## src/rtl/load_store_unit_if.sv

```systemverilog
// Data-memory port of the load/store unit.
// master: LSU (MemReq/Addr/We/Be/WrData out); slave: memory (MemGnt/Rvalid/Rdata out).
interface load_store_unit_if #(
  parameter int ADDR_WIDTH = 32,
  parameter int DATA_WIDTH = 32
);
  logic                  MemReq;
  logic                  MemGnt;
  logic [ADDR_WIDTH-1:0] MemAddr;
  logic                  MemWe;
  logic [3:0]            MemBe;
  logic [DATA_WIDTH-1:0] MemWrData;
  logic                  MemRvalid;
  logic [DATA_WIDTH-1:0] MemRdata;

  modport master (
    output MemReq,
    output MemAddr,
    output MemWe,
    output MemBe,
    output MemWrData,
    input  MemGnt,
    input  MemRvalid,
    input  MemRdata
  );

  modport slave (
    input  MemReq,
    input  MemAddr,
    input  MemWe,
    input  MemBe,
    input  MemWrData,
    output MemGnt,
    output MemRvalid,
    output MemRdata
  );
endinterface

```

## src/rtl/load_store_unit.sv

```systemverilog
// RV32I load/store unit: core request -> word-aligned memory access.
// Ports: clk, Reset (sync, high); Lsu* core side (req/we/funct3/addr/wrdata
// in; stall/done/err/rddata out); mem = load_store_unit_if.master bus.
module load_store_unit #(
  parameter int ADDR_WIDTH     = 32,
  parameter int DATA_WIDTH     = 32,
  parameter int TIMEOUT_CYCLES = 255
) (
  input  logic                  clk,
  input  logic                  Reset,
  input  logic                  LsuReq,
  input  logic                  LsuWe,
  input  logic [2:0]            LsuFunct3,
  input  logic [ADDR_WIDTH-1:0] LsuAddr,
  input  logic [DATA_WIDTH-1:0] LsuWrData,
  output logic                  LsuStall,
  output logic                  LsuDone,
  output logic                  LsuErr,
  output logic [DATA_WIDTH-1:0] LsuRdData,
  load_store_unit_if.master     mem
);

  generate
    if (DATA_WIDTH != 32) begin : g_bad_width
      $error("load_store_unit: only DATA_WIDTH=32 is supported");
    end
  endgenerate

  // Wide enough to hold TIMEOUT_CYCLES+1 without wrapping.
  localparam int            CW     = $clog2(TIMEOUT_CYCLES + 2);
  localparam logic [CW-1:0] TO_LIM = CW'(TIMEOUT_CYCLES);
  localparam bit            TO_EN  = (TIMEOUT_CYCLES != 0);

  typedef enum logic [1:0] {
    IDLE,
    REQ,
    WAIT,
    DONE
  } state_t;

  state_t        state;
  logic [CW-1:0] cnt;
  logic [CW-1:0] cnt_next;
  logic          to_hit;
  logic [1:0]    lane;
  logic [2:0]    f3;

  logic                  is_b;
  logic                  is_h;
  logic                  is_w;
  logic                  bad_f3;
  logic                  misal;
  logic [3:0]            be_new;
  logic [DATA_WIDTH-1:0] wd_new;

  logic [7:0]            ld_b;
  logic [15:0]           ld_h;
  logic [DATA_WIDTH-1:0] ld_ext;

  assign LsuStall = LsuReq & ~LsuDone;

  assign cnt_next = cnt + CW'(1);
  assign to_hit   = TO_EN && (cnt_next >= TO_LIM);

  always_comb begin
    is_b   = (LsuFunct3[1:0] == 2'b00);
    is_h   = (LsuFunct3[1:0] == 2'b01);
    is_w   = (LsuFunct3[1:0] == 2'b10);
    // Loads allow unsigned byte/half; stores have no funct3[2] forms.
    bad_f3 = (LsuFunct3[1:0] == 2'b11) |
             (LsuWe ? LsuFunct3[2] : (LsuFunct3[2] & LsuFunct3[1]));
    misal  = (is_h & LsuAddr[0]) | (is_w & (|LsuAddr[1:0]));
    be_new = 4'b1111;
    wd_new = LsuWrData;
    unique case (1'b1)
      is_b: begin
        be_new = 4'b0001 << LsuAddr[1:0];
        wd_new = {4{LsuWrData[7:0]}};
      end
      is_h: begin
        be_new = 4'b0011 << {LsuAddr[1], 1'b0};
        wd_new = {2{LsuWrData[15:0]}};
      end
      default: ;
    endcase
  end

  always_comb begin
    ld_b = mem.MemRdata[7:0];
    unique case (lane)
      2'd0: ld_b = mem.MemRdata[7:0];
      2'd1: ld_b = mem.MemRdata[15:8];
      2'd2: ld_b = mem.MemRdata[23:16];
      2'd3: ld_b = mem.MemRdata[31:24];
      default: ;
    endcase
    ld_h   = lane[1] ? mem.MemRdata[31:16] : mem.MemRdata[15:0];
    ld_ext = mem.MemRdata;
    // funct3[2] set means zero-extend (LBU/LHU).
    unique case (1'b1)
      (f3[1:0] == 2'b00): ld_ext = {{24{ld_b[7] & ~f3[2]}}, ld_b};
      (f3[1:0] == 2'b01): ld_ext = {{16{ld_h[15] & ~f3[2]}}, ld_h};
      default: ;
    endcase
  end

  always_ff @(posedge clk) begin
    if (Reset) begin
      state         <= IDLE;
      cnt           <= '0;
      lane          <= '0;
      f3            <= '0;
      LsuDone       <= 1'b0;
      LsuErr        <= 1'b0;
      LsuRdData     <= '0;
      mem.MemReq    <= 1'b0;
      mem.MemAddr   <= '0;
      mem.MemWe     <= 1'b0;
      mem.MemBe     <= '0;
      mem.MemWrData <= '0;
    end else begin
      LsuDone <= 1'b0;
      LsuErr  <= 1'b0;
      unique case (state)
        IDLE: begin
          if (LsuReq) begin
            lane          <= LsuAddr[1:0];
            f3            <= LsuFunct3;
            mem.MemAddr   <= {LsuAddr[ADDR_WIDTH-1:2], 2'b00};
            mem.MemWe     <= LsuWe;
            mem.MemBe     <= be_new;
            mem.MemWrData <= wd_new;
            if (bad_f3 | misal) begin
              state   <= DONE;
              LsuDone <= 1'b1;
              LsuErr  <= 1'b1;
            end else begin
              state      <= REQ;
              mem.MemReq <= 1'b1;
              cnt        <= '0;
            end
          end
        end
        REQ: begin
          cnt <= cnt_next;
          // A grant in the timeout cycle still completes the access.
          if (mem.MemGnt) begin
            mem.MemReq <= 1'b0;
            if (mem.MemWe) begin
              state   <= DONE;
              LsuDone <= 1'b1;
            end else begin
              state <= WAIT;
            end
          end else if (to_hit) begin
            mem.MemReq <= 1'b0;
            state      <= DONE;
            LsuDone    <= 1'b1;
            LsuErr     <= 1'b1;
          end
        end
        WAIT: begin
          cnt <= cnt_next;
          if (mem.MemRvalid) begin
            LsuRdData <= ld_ext;
            state     <= DONE;
            LsuDone   <= 1'b1;
          end else if (to_hit) begin
            state   <= DONE;
            LsuDone <= 1'b1;
            LsuErr  <= 1'b1;
          end
        end
        DONE: begin
          state <= IDLE;
        end
        default: begin
          state <= IDLE;
        end
      endcase
    end
  end

endmodule
```

## src/flat_wrapper.sv

```systemverilog
// flat-port wrapper written by rule: the top's interface ports become plain ports
module load_store_unit_flat 
#(
  parameter int ADDR_WIDTH     = 32,
  parameter int DATA_WIDTH     = 32,
  parameter int TIMEOUT_CYCLES = 255
)
  (clk, Reset, LsuReq, LsuWe, LsuFunct3, LsuAddr, LsuWrData, LsuStall, LsuDone, LsuErr, LsuRdData, mem_MemReq, mem_MemAddr, mem_MemWe, mem_MemBe, mem_MemWrData, mem_MemGnt, mem_MemRvalid, mem_MemRdata);
  load_store_unit_if #(.ADDR_WIDTH(ADDR_WIDTH), .DATA_WIDTH(DATA_WIDTH)) mem_i ();
  input  logic clk;
  input  logic Reset;
  input  logic LsuReq;
  input  logic LsuWe;
  input  logic [2:0] LsuFunct3;
  input  logic [ADDR_WIDTH-1:0] LsuAddr;
  input  logic [DATA_WIDTH-1:0] LsuWrData;
  output logic LsuStall;
  output logic LsuDone;
  output logic LsuErr;
  output logic [DATA_WIDTH-1:0] LsuRdData;
  output wire logic [$bits(mem_i.MemReq)-1:0] mem_MemReq;
  output wire logic [$bits(mem_i.MemAddr)-1:0] mem_MemAddr;
  output wire logic [$bits(mem_i.MemWe)-1:0] mem_MemWe;
  output wire logic [$bits(mem_i.MemBe)-1:0] mem_MemBe;
  output wire logic [$bits(mem_i.MemWrData)-1:0] mem_MemWrData;
  input wire logic [$bits(mem_i.MemGnt)-1:0] mem_MemGnt;
  input wire logic [$bits(mem_i.MemRvalid)-1:0] mem_MemRvalid;
  input wire logic [$bits(mem_i.MemRdata)-1:0] mem_MemRdata;
  assign mem_MemReq = mem_i.MemReq;
  assign mem_MemAddr = mem_i.MemAddr;
  assign mem_MemWe = mem_i.MemWe;
  assign mem_MemBe = mem_i.MemBe;
  assign mem_MemWrData = mem_i.MemWrData;
  assign mem_i.MemGnt = mem_MemGnt;
  assign mem_i.MemRvalid = mem_MemRvalid;
  assign mem_i.MemRdata = mem_MemRdata;
  load_store_unit #(.ADDR_WIDTH(ADDR_WIDTH), .DATA_WIDTH(DATA_WIDTH), .TIMEOUT_CYCLES(TIMEOUT_CYCLES)) u_core (.clk(clk), .Reset(Reset), .LsuReq(LsuReq), .LsuWe(LsuWe), .LsuFunct3(LsuFunct3), .LsuAddr(LsuAddr), .LsuWrData(LsuWrData), .LsuStall(LsuStall), .LsuDone(LsuDone), .LsuErr(LsuErr), .LsuRdData(LsuRdData), .mem(mem_i));
endmodule
```

## config.mk

```make
export PLATFORM = ihp-sg13g2
export DESIGN_NAME = load_store_unit_flat
export DESIGN_NICKNAME = d
export VERILOG_FILES = /design/src/rtl/load_store_unit_if.sv /design/src/rtl/load_store_unit.sv /design/src/flat_wrapper.sv
export SDC_FILE = /design/constraint.sdc
export NUM_CORES = 1
export LEC_CHECK = 0
export ABC_AREA = 1
export BUFFER_PORTS_ARGS = -buffer_cell sg13g2_buf_2
export CAP_MARGIN = 10
export CORE_MARGIN = 25
export CORE_UTILIZATION = 25
export CTS_CLUSTER_DIAMETER = 80
export CTS_CLUSTER_SIZE = 6
export DETAILED_ROUTE_END_ITERATION = 8
export HOLD_SLACK_MARGIN = 0.1
export PLACE_DENSITY_LB_ADDON = 0.08
export SLEW_MARGIN = 10
export SYNTH_ARGS = -nofsm -noshare
export SYNTH_HDL_FRONTEND = slang
export SYNTH_SLANG_ARGS = --single-unit
```

## constraint.sdc

```tcl
create_clock -name clk -period 1 [get_ports clk]
set_input_delay 0.05 -clock clk [delete_from_list [all_inputs] [get_ports clk]]
set_output_delay 0.05 -clock clk [all_outputs]
set_load 0.03 [all_outputs]
```

==> flow_metrics.env, run 1 <==
export IMPL_end_kind="register"
export IMPL_cts_tree="built"
export IMPL_failed_checks="max-fanout violations, negative setup slack"
export IMPL_synth_area_per_cell_um2=16.3
export IMPL_max_slew_margin=0.915
export IMPL_startpoint_type="register"
export IMPL_crit_family="simple AND/OR/NAND/NOR gates"
export IMPL_drv_slew=0
export IMPL_port_buffer_count=207
export IMPL_initialDrtViolationCount=311
export IMPL_rsz0062_at_grt="yes"
export IMPL_cts_num_sinks=118
export IMPL_synth_warnings=1
export IMPL_final_setup_worst_slack_ns=-0.0559
export IMPL_min_to="u_core.mem.MemWrData[30]"
export IMPL_hold_path_class="in2reg"
export IMPL_wl_per_cell_um=26.1
export IMPL_grt_max_degree=17
export IMPL_crit_arrival_ns=1.30
export IMPL_area_delta_synth_final_pct=79.7
export IMPL_power_density_nw_per_um2=934
export IMPL_cts_made_buffers=49
export IMPL_cts_buffer_depth=3
export IMPL_finalCoreUtilization=0.456
export IMPL_stdcell_area_um2=18500
export IMPL_status="finished with violations"
export IMPL_max_stage_delay_ns=0.21
export IMPL_post_route_drc_count=0
export IMPL_cp_required_ns=1.25
export IMPL_core_area_um2=40600
export IMPL_crit_path_top_delay_cell="dfrbpq_2"
export IMPL_drv_fanout=1
export IMPL_synthCells=632
export IMPL_p_sw_frac=0.221
export IMPL_wl_metal3_um=15000
export IMPL_diodes=0
export IMPL_clockPowerShare=0.388
export IMPL_gp_congestion=0.546
export IMPL_dp_slack_ns=-0.106
export IMPL_grt_pass1_wl_um=47300
export IMPL_critPathKind="reg2reg"
export IMPL_num_tap_cells=0
export IMPL_ys_ff_latch=118
export IMPL_max_cap_violations=0
export IMPL_worst_pin_slew_ns=0.213
export IMPL_rows=53
export IMPL_wl_um=32500
export IMPL_ff2ff_setup_slack_ns=-0.06
export IMPL_dr_wl_metal4_um=267
export IMPL_die_h_um=253
export IMPL_start_util=0.254
export IMPL_ant_nets=0
export IMPL_drive_above_1_share=0.341
export IMPL_dp_hpwl_um=25000
export IMPL_path_cells="buf_1, nor2_2, nand2_1, nand3_1, nand2_2, nand2_2, a21oi_2, buf_8, a21oi_2"
export IMPL_synth_yosys_seq_area_share=0.561
export IMPL_ys_flop_type="dfrbpq_1"
export IMPL_r2r_start="u_core.lane[1]"
export IMPL_final_nets=1339
export IMPL_power_frac_comb=0.192
export IMPL_pin_count=210
export IMPL_syn_area_um2=10300
export IMPL_crit_start="u_core.lane[1]"
export IMPL_wl_metal2_um=17200
export IMPL_firstDrtPassIters=4
export IMPL_grt_overflow_total=0
export IMPL_hold_viol=0
export IMPL_power_leakage_uw=1.54
export IMPL_avgViaCountPerCell=5.06
export IMPL_p_int_uw=13500
export IMPL_fmax_mhz=947
export IMPL_antenna_found_initial=0
export IMPL_r2r_cells=9
export IMPL_insertion_delay_ns=0.37
export IMPL_switching_power_uw=3830
export IMPL_die_area_um2=64000
export IMPL_die_w_um=253
export IMPL_h_tree_depth=5
export IMPL_hold_start="LsuFunct3[0]"
export IMPL_root_buffer="buf_8"
export IMPL_place_area_um2=14200
export IMPL_worst_path_max_fanout=6
export IMPL_gr_usage_all_layers=0.0651
export IMPL_hold_depth=5
export IMPL_routed_via_count=6279
export IMPL_fin_skew_ns=0.00641
export IMPL_synthDistinctLibCells=28
export IMPL_holdWs_ns=0.120
export IMPL_path_buf_inv=2
export IMPL_finalSetupViolCount=21
export IMPL_pwr_share_seq=0.420
export IMPL_r2r_end="u_core.LsuRdData[17]"
export IMPL_grt_pass1_vias=6697
export IMPL_layout_min_cycle_time_ns=1.06
export IMPL_ir_worst_vdd_mv=17.4
export IMPL_finalCritPeriodShare=1.06
export IMPL_clkTransAtPathRegs_ns=0.02
## repair_timing
action | CTS | global route
hold buffers | 106 | 0
resized for setup | 23 | 123
pin swaps | 11 | 45
setup buffers | 7 | 23
setup endpoints to repair | 53 | 95
endpoints found under the hold margin | 118 | 0
## worst register-to-register path, delay by kind of cell, from the launching register on
kind	cells	stage delay (ns)
compound gates	2	0.21
simple gates	5	0.29
buf+inv	2	0.22
flops	1	0.21
## cell usage in the layout, fill, tap and decap left out, types with 6 or more instances in the layout
master / netlist / routed
buf_2: 15 / 220
nand3_1: 12 / 12
dfrbpq_1: 118 / 110
nand2_1: 55 / 47
inv_2: 6 / 7
inv_1: 57 / 63
nor3_2: 1 / 6
tiehi: 1 / 118
a21oi_1: 115 / 87
dlygate4sd3_1: 0 / 102
buf_4: 4 / 7
a221oi_1: 18 / 18
a22oi_1: 24 / 24
dfrbpq_2: 0 / 8
buf_1: 18 / 97
nor2_2: 14 / 25
o21ai_1: 97 / 97
nor2_1: 38 / 27
buf_16: 0 / 31
buf_8: 3 / 61
nand2_2: 8 / 16
a21oi_2: 3 / 31
## cells in the mapped netlist (8+ instances only)
| cell type | n | area share |
|---|---|---|
| a21oi_1 | 115 | 0.10 |
| a221oi_1 | 18 | 0.025 |
| a22oi_1 | 24 | 0.025 |
| buf_1 | 18 | 0.013 |
| buf_2 | 15 | 0.013 |
| dfrbpq_1 | 118 | 0.56 |
| inv_1 | 57 | 0.030 |
| nand2_1 | 55 | 0.039 |
| nand2_2 | 8 | 0.0084 |
| nand3_1 | 12 | 0.011 |
| nor2_1 | 38 | 0.027 |
| nor2_2 | 14 | 0.015 |
| o21ai_1 | 97 | 0.085 |
## area by class of cell
class                      count  area [um2]
fill                        2470       22100
timing repair buffer         473        5870
sequential                   118        5800
multi-input combinational    407        4020
clock buffer                  49        1500
tie                          120         871
inverter                      65         417
clock inverter                10        54.4
## kinds of logic after synthesis
group / synth area share
compound gates: 0.241
buf+inv: 0.0748
flops: 0.561
other cells: 0.00141
simple gates: 0.121
## flip-flops by register name, summed over array words and instances, names as in the netlist, 2 cells and up
name / cells
u_core.mem.MemWrData: 32
u_core.mem.MemAddr: 30
u_core.LsuRdData: 32
u_core.f3: 3
u_core.mem.MemBe: 4
u_core.lane: 2
u_core.state: 2
u_core.cnt: 9
## worst max path at each step
stage | slack, ns | end | cells after the start
3_3_place_gp | -0.06 | u_core.cnt[8] | 11
4_1_cts | -0.03 | u_core.LsuDone | 8
5_1_grt | -0.13 | u_core.LsuErr | 9
3_5_place_dp | -0.11 | u_core.mem.MemAddr[17] | 7
6_report | -0.06 | u_core.LsuRdData[17] | 9
2_1_floorplan | -0.005 | u_core.LsuRdData[21] | 10
## per-stage QoR
stage / cells / setup TNS, ns / total power, uW
global placement: 1056 / -0.983 / 9860
floorplan: 750 / -0.0455 / 8560
finish: 1242 / -0.810 / 17300
detailed placement: 1058 / -2.58 / 9860
global route: 1242 / -3.99 / 18000
CTS: 1229 / -0.239 / 17000
## power groups by stage
stage	Clock, uW	Sequential, uW	Combinational [uW]
4_1_cts	6840	7270	2870
5_1_grt	7120	7310	3590
3_3_place_gp	0	7310	2560
2_1_floorplan	0	7690	875
6_report	6710	7270	3320
3_5_place_dp	0	7310	2550
## per-layer routing
layer,GRT usage,share of wire,vias to the layer above
Metal4,0,0.0082,0
Metal3,0.110,0.46,65
Metal1,-,-,3373
Metal2,0.155,0.53,2841
Metal5,0,0,-
Note: power is estimated with default switching activity, not from simulation.
==> run 2, diff against run 1 <==
- CORE_ASPECT_RATIO: default -> 0.5
- MAX_ROUTING_LAYER: default -> Metal4
==> flow_metrics.env, run 2 (synthesis gave the netlist of run 1 again) <==
export IMPL_core_area_um2=40100
export IMPL_max_cap_violations=0
export IMPL_final_nets=1346
export IMPL_pin_count=210
export IMPL_diodes=0
export IMPL_max_slew_margin=0.905
export IMPL_port_buffer_count=207
export IMPL_place_area_um2=13900
export IMPL_hold_depth=4
export IMPL_die_w_um=337
export IMPL_cts_made_buffers=49
export IMPL_routed_via_count=6155
export IMPL_drv_fanout=1
export IMPL_startpoint_type="register"
export IMPL_ff2ff_setup_slack_ns=-0.04
export IMPL_layout_min_cycle_time_ns=1.04
export IMPL_antenna_found_initial=0
export IMPL_area_delta_synth_final_pct=89.3
export IMPL_cts_tree="built"
export IMPL_cp_required_ns=1.16
export IMPL_drv_slew=0
export IMPL_wl_per_cell_um=26.1
export IMPL_final_common_cell="buf_2"
export IMPL_ant_nets=0
export IMPL_finalCoreUtilization=0.487
export IMPL_dp_hpwl_um=25000
export IMPL_num_tap_cells=0
export IMPL_avgViaCountPerCell=4.92
export IMPL_gp_congestion=0.628
export IMPL_power_density_nw_per_um2=1030
export IMPL_finalSetupTns_ns=-0.513
export IMPL_start_util=0.257
export IMPL_finalSetupViolCount=24
export IMPL_wl_um=32600
export IMPL_hold_start="LsuAddr[0]"
export IMPL_hold_viol=0
export IMPL_min_to="u_core.lane[0]"
export IMPL_fin_skew_ns=0.00978
export IMPL_firstDrtPassIters=4
export IMPL_grt_pass1_vias=6645
export IMPL_cts_num_sinks=118
export IMPL_r2r_cells=9
export IMPL_finalCritPeriodShare=1.04
export IMPL_drive_above_1_share=0.360
export IMPL_die_area_um2=65300
export IMPL_fmax_mhz=964
export IMPL_insertion_delay_ns=0.29
export IMPL_h_tree_depth=5
export IMPL_clkTransAtPathRegs_ns=0.02
export IMPL_rows=37
export IMPL_crit_arrival_ns=1.20
export IMPL_critPathKind="reg2reg"
export IMPL_hold_path_class="in2reg"
export IMPL_ir_worst_vdd_mv=15.0
export IMPL_stdcell_area_um2=19500
export IMPL_gr_usage_all_layers=0.0891
export IMPL_worst_pin_slew_ns=0.239
export IMPL_failed_checks="max-fanout violations, negative setup slack"
export IMPL_grt_overflow_total=0
export IMPL_grt_pass1_wl_um=47400
export IMPL_cts_buffer_depth=3
export IMPL_power_leakage_uw=1.47
export IMPL_grt_max_degree=17
export IMPL_final_cell_mix="buf_2 (229), tiehi (118), dfrbpq_1 (110)"
export IMPL_initialDrtViolationCount=264
export IMPL_worst_path_max_fanout=8
export IMPL_rsz0062_at_grt="yes"
export IMPL_r2r_end="u_core.LsuRdData[31]"
export IMPL_final_setup_worst_slack_ns=-0.0374
export IMPL_top_regs="u_core.LsuRdData x32, u_core.mem.MemWrData x32, u_core.mem.MemAddr x30"
export IMPL_die_h_um=194
export IMPL_r2r_start="u_core.lane[1]"
export IMPL_post_route_drc_count=0
export IMPL_status="finished with violations"
export IMPL_end_kind="register"
export IMPL_root_buffer="buf_16"
[run 2: area by class of cell]
cell class	instances	area, um2
clock buffer	50	2230
clock inverter	10	54.4
fill	2362	20600
inverter	65	428
multi-input combinational	407	4060
sequential	118	5800
tie	120	871
timing repair buffer	480	6080
[run 2: critical path, cell delays in order, from the launching register on]
cell,delay [ns]
dfrbpq_2,0.22
buf_8,0.09
nor2_2,0.04
nand2_1,0.04
nand3_1,0.12
nand2_2,0.06
nand2_2,0.05
a21oi_2,0.12
buf_8,0.13
a21oi_2,0.06
[run 2: worst max path at each step]
| stage | start | endpoint | slack [ns] | cells past startpoint |
|---|---|---|---|---|
| after floorplan | u_core.lane[1] | u_core.LsuRdData[21] | -0.005 | 10 |
| after global placement | u_core.f3[1] | u_core.LsuRdData[14] | -0.05 | 5 |
| after detailed placement | u_core.state[0] | u_core.mem.MemBe[2] | -0.06 | 9 |
| after CTS | u_core.cnt[2] | u_core.state[0] | -0.06 | 8 |
| after global routing | u_core.cnt[6] | u_core.LsuDone | -0.17 | 11 |
| final | u_core.lane[1] | u_core.LsuRdData[31] | -0.04 | 9 |
[run 2: what timing repair did]
item,CTS,global route
gates resized for setup,31,144
hold endpoints to repair,105,0
endpoints found under the setup margin,59,107
hold buffers,103,0
pin swaps,16,51
setup buffers,12,35
[run 2: metrics by stage]
stage	hold WS [ns]	std cells	setup slack, ns	power [uW]
after global placement	0.215	1042	-0.0507	9690
final	0.116	1250	-0.0374	20100
after floorplan	0.149	750	-0.00455	8560
after CTS	0.114	1217	-0.0563	19500
after global routing	0.139	1250	-0.167	20800
after detailed placement	0.219	1042	-0.0617	9690
[run 2: metal layers]
metal | global-route usage | routed length, um | up-vias
Metal5 | - | 0 | -
Metal2 | 0.167 | 19600 | 2709
Metal3 | 0.0956 | 12400 | 55
Metal1 | - | - | 3391
Metal4 | 0.00261 | 589 | 0
[run 2: where the power goes]
group	switching, uW	internal (uW)	total, uW
Sequential	189	7080	7270
Combinational	1700	1680	3380
Clock	2310	7120	9430
Total	4200	15900	20100
==> run 3, diff against run 2 <==
- RECOVER_POWER: default -> 25
==> flow_metrics.env, run 3 (synthesis gave the netlist of run 1 again) <==
export IMPL_status="finished with violations"
export IMPL_failed_checks="max-fanout violations, negative setup slack"
export IMPL_finalCritPeriodShare=1.04
export IMPL_path_cells="buf_8, nor2_2, nand2_1, nand3_1, nand2_2, nand2_2, a21oi_2, buf_8, a21oi_2"
export IMPL_power_density_nw_per_um2=1030
export IMPL_final_cell_count_no_fill=1250
export IMPL_cts_made_buffers=49
export IMPL_avgViaCountPerCell=4.94
export IMPL_grt_max_degree=17
export IMPL_antenna_found_initial=0
export IMPL_die_h_um=194
export IMPL_cts_num_sinks=118
export IMPL_crit_path_top_delay_cell="dfrbpq_2"
export IMPL_grt_pass1_vias=6645
export IMPL_finalSetupTns_ns=-0.511
export IMPL_hold_path_class="in2reg"
export IMPL_max_cap_violations=0
export IMPL_firstDrtPassIters=4
export IMPL_final_setup_worst_slack_ns=-0.0378
export IMPL_cp_required_ns=1.16
export IMPL_wl_um=32500
export IMPL_cts_buffer_depth=3
export IMPL_ir_worst_vdd_mv=15.1
export IMPL_die_area_um2=65300
export IMPL_post_route_drc_count=0
export IMPL_final_common_cell="buf_2"
export IMPL_wl_metal2_um=19600
export IMPL_max_stage_delay_ns=0.22
export IMPL_core_area_um2=40100
export IMPL_dr_wl_metal4_um=513
export IMPL_report_power_total_uw=20100
export IMPL_stdcell_area_um2=19500
export IMPL_start_util=0.257
export IMPL_top_regs="u_core.LsuRdData x32, u_core.mem.MemWrData x32, u_core.mem.MemAddr x30"
export IMPL_rsz0062_at_grt="yes"
export IMPL_rows=37
export IMPL_top_layer="Metal4"
export IMPL_die_w_um=337
export IMPL_diodes=0
export IMPL_placed_cells=1042
export IMPL_crit_family="simple AND/OR/NAND/NOR gates"
export IMPL_worst_pin_slew_ns=0.239
export IMPL_crit_arrival_ns=1.20
export IMPL_insertion_delay_ns=0.29
export IMPL_layout_min_cycle_time_ns=1.04
export IMPL_ant_nets=0
export IMPL_root_buffer="buf_16"
export IMPL_power_leakage_uw=1.47
export IMPL_worst_path_max_fanout=8
export IMPL_wl_per_cell_um=26.0
export IMPL_grt_overflow_total=0
export IMPL_finalSetupViolCount=24
export IMPL_gr_usage_all_layers=0.0891
export IMPL_critPathKind="reg2reg"
export IMPL_final_cell_mix="buf_2 (199), buf_1 (125), tiehi (118)"
export IMPL_place_area_um2=13900
export IMPL_hold_viol=0
export IMPL_drv_slew=0
export IMPL_initialDrtViolationCount=278
export IMPL_cts_tree="built"
export IMPL_num_tap_cells=0
export IMPL_gp_congestion=0.628
export IMPL_clkTransAtPathRegs_ns=0.02
export IMPL_end_kind="register"
export IMPL_holdWs_ns=0.118
export IMPL_wl_metal3_um=12400
export IMPL_startpoint_type="register"
export IMPL_grt_pass1_wl_um=47400
export IMPL_n_fill_cell=2374
export IMPL_dp_hpwl_um=25000
export IMPL_final_nets=1346
export IMPL_path_buf_inv=2
export IMPL_fmax_mhz=964
export IMPL_fin_skew_ns=0.00978
export IMPL_routed_via_count=6179
export IMPL_port_buffer_count=207
export IMPL_pin_count=210
export IMPL_h_tree_depth=5
export IMPL_drive_above_1_share=0.336
export IMPL_area_delta_synth_final_pct=88.8
export IMPL_drv_fanout=1
export IMPL_max_slew_margin=0.905
[run 3: tightest hold or removal path, delay by kind of cell]
kind                   cells  cell delay, ns
buffers and inverters      2            0.16
AO/OA/AOI/OAI              2            0.15
[run 3: path summary, 6_finish.rpt]
check	startpoint	endpoint	slack [ns]	cells past startpoint
setup / recovery	u_core.lane[1]	u_core.LsuRdData[31]	-0.04	9
hold / removal	LsuAddr[0]	u_core.lane[0]	0.12	4
setup reg to reg	u_core.lane[1]	u_core.LsuRdData[31]	-0.04	9
hold reg to reg	u_core.mem.MemWrData[2]	u_core.mem.MemWrData[2]	0.29	2
[run 3: final cells by class]
class / count / area [um2] / share of cell area
timing repair buffer: 480 / 6030 / 0.310
tie: 120 / 871 / 0.0448
sequential: 118 / 5800 / 0.298
inverter: 65 / 428 / 0.0220
clock inverter: 10 / 54.4 / 0.00280
multi-input combinational: 407 / 4060 / 0.208
clock buffer: 50 / 2230 / 0.115
[run 3: stage by stage]
step,setup slack [ns],utilization
2_1_floorplan,-0.00455,-
3_5_place_dp,-0.0617,0.346
4_1_cts,-0.0563,0.451
5_1_grt,-0.167,0.486
6_report,-0.0378,0.486
3_3_place_gp,-0.0507,0.346
[run 3: repair_timing]
action / CTS / global route
resized for setup: 31 / 144
pin swaps: 16 / 51
hold buffers: 103 / 0
endpoints found under the hold margin: 105 / 0
endpoints found under the setup margin: 59 / 107
setup buffers: 12 / 35
[run 3: routing by layer]
metal,vias up,GRT usage
Metal5,-,-
Metal4,0,0.00261
Metal3,58,0.0956
Metal2,2729,0.167
Metal1,3392,-
[run 3: report_power, final]
| part | internal, uW | switching [uW] | total, uW |
|---|---|---|---|
| registers | 7080 | 187 | 7270 |
| logic | 1650 | 1700 | 3360 |
| clock network | 7120 | 2310 | 9440 |
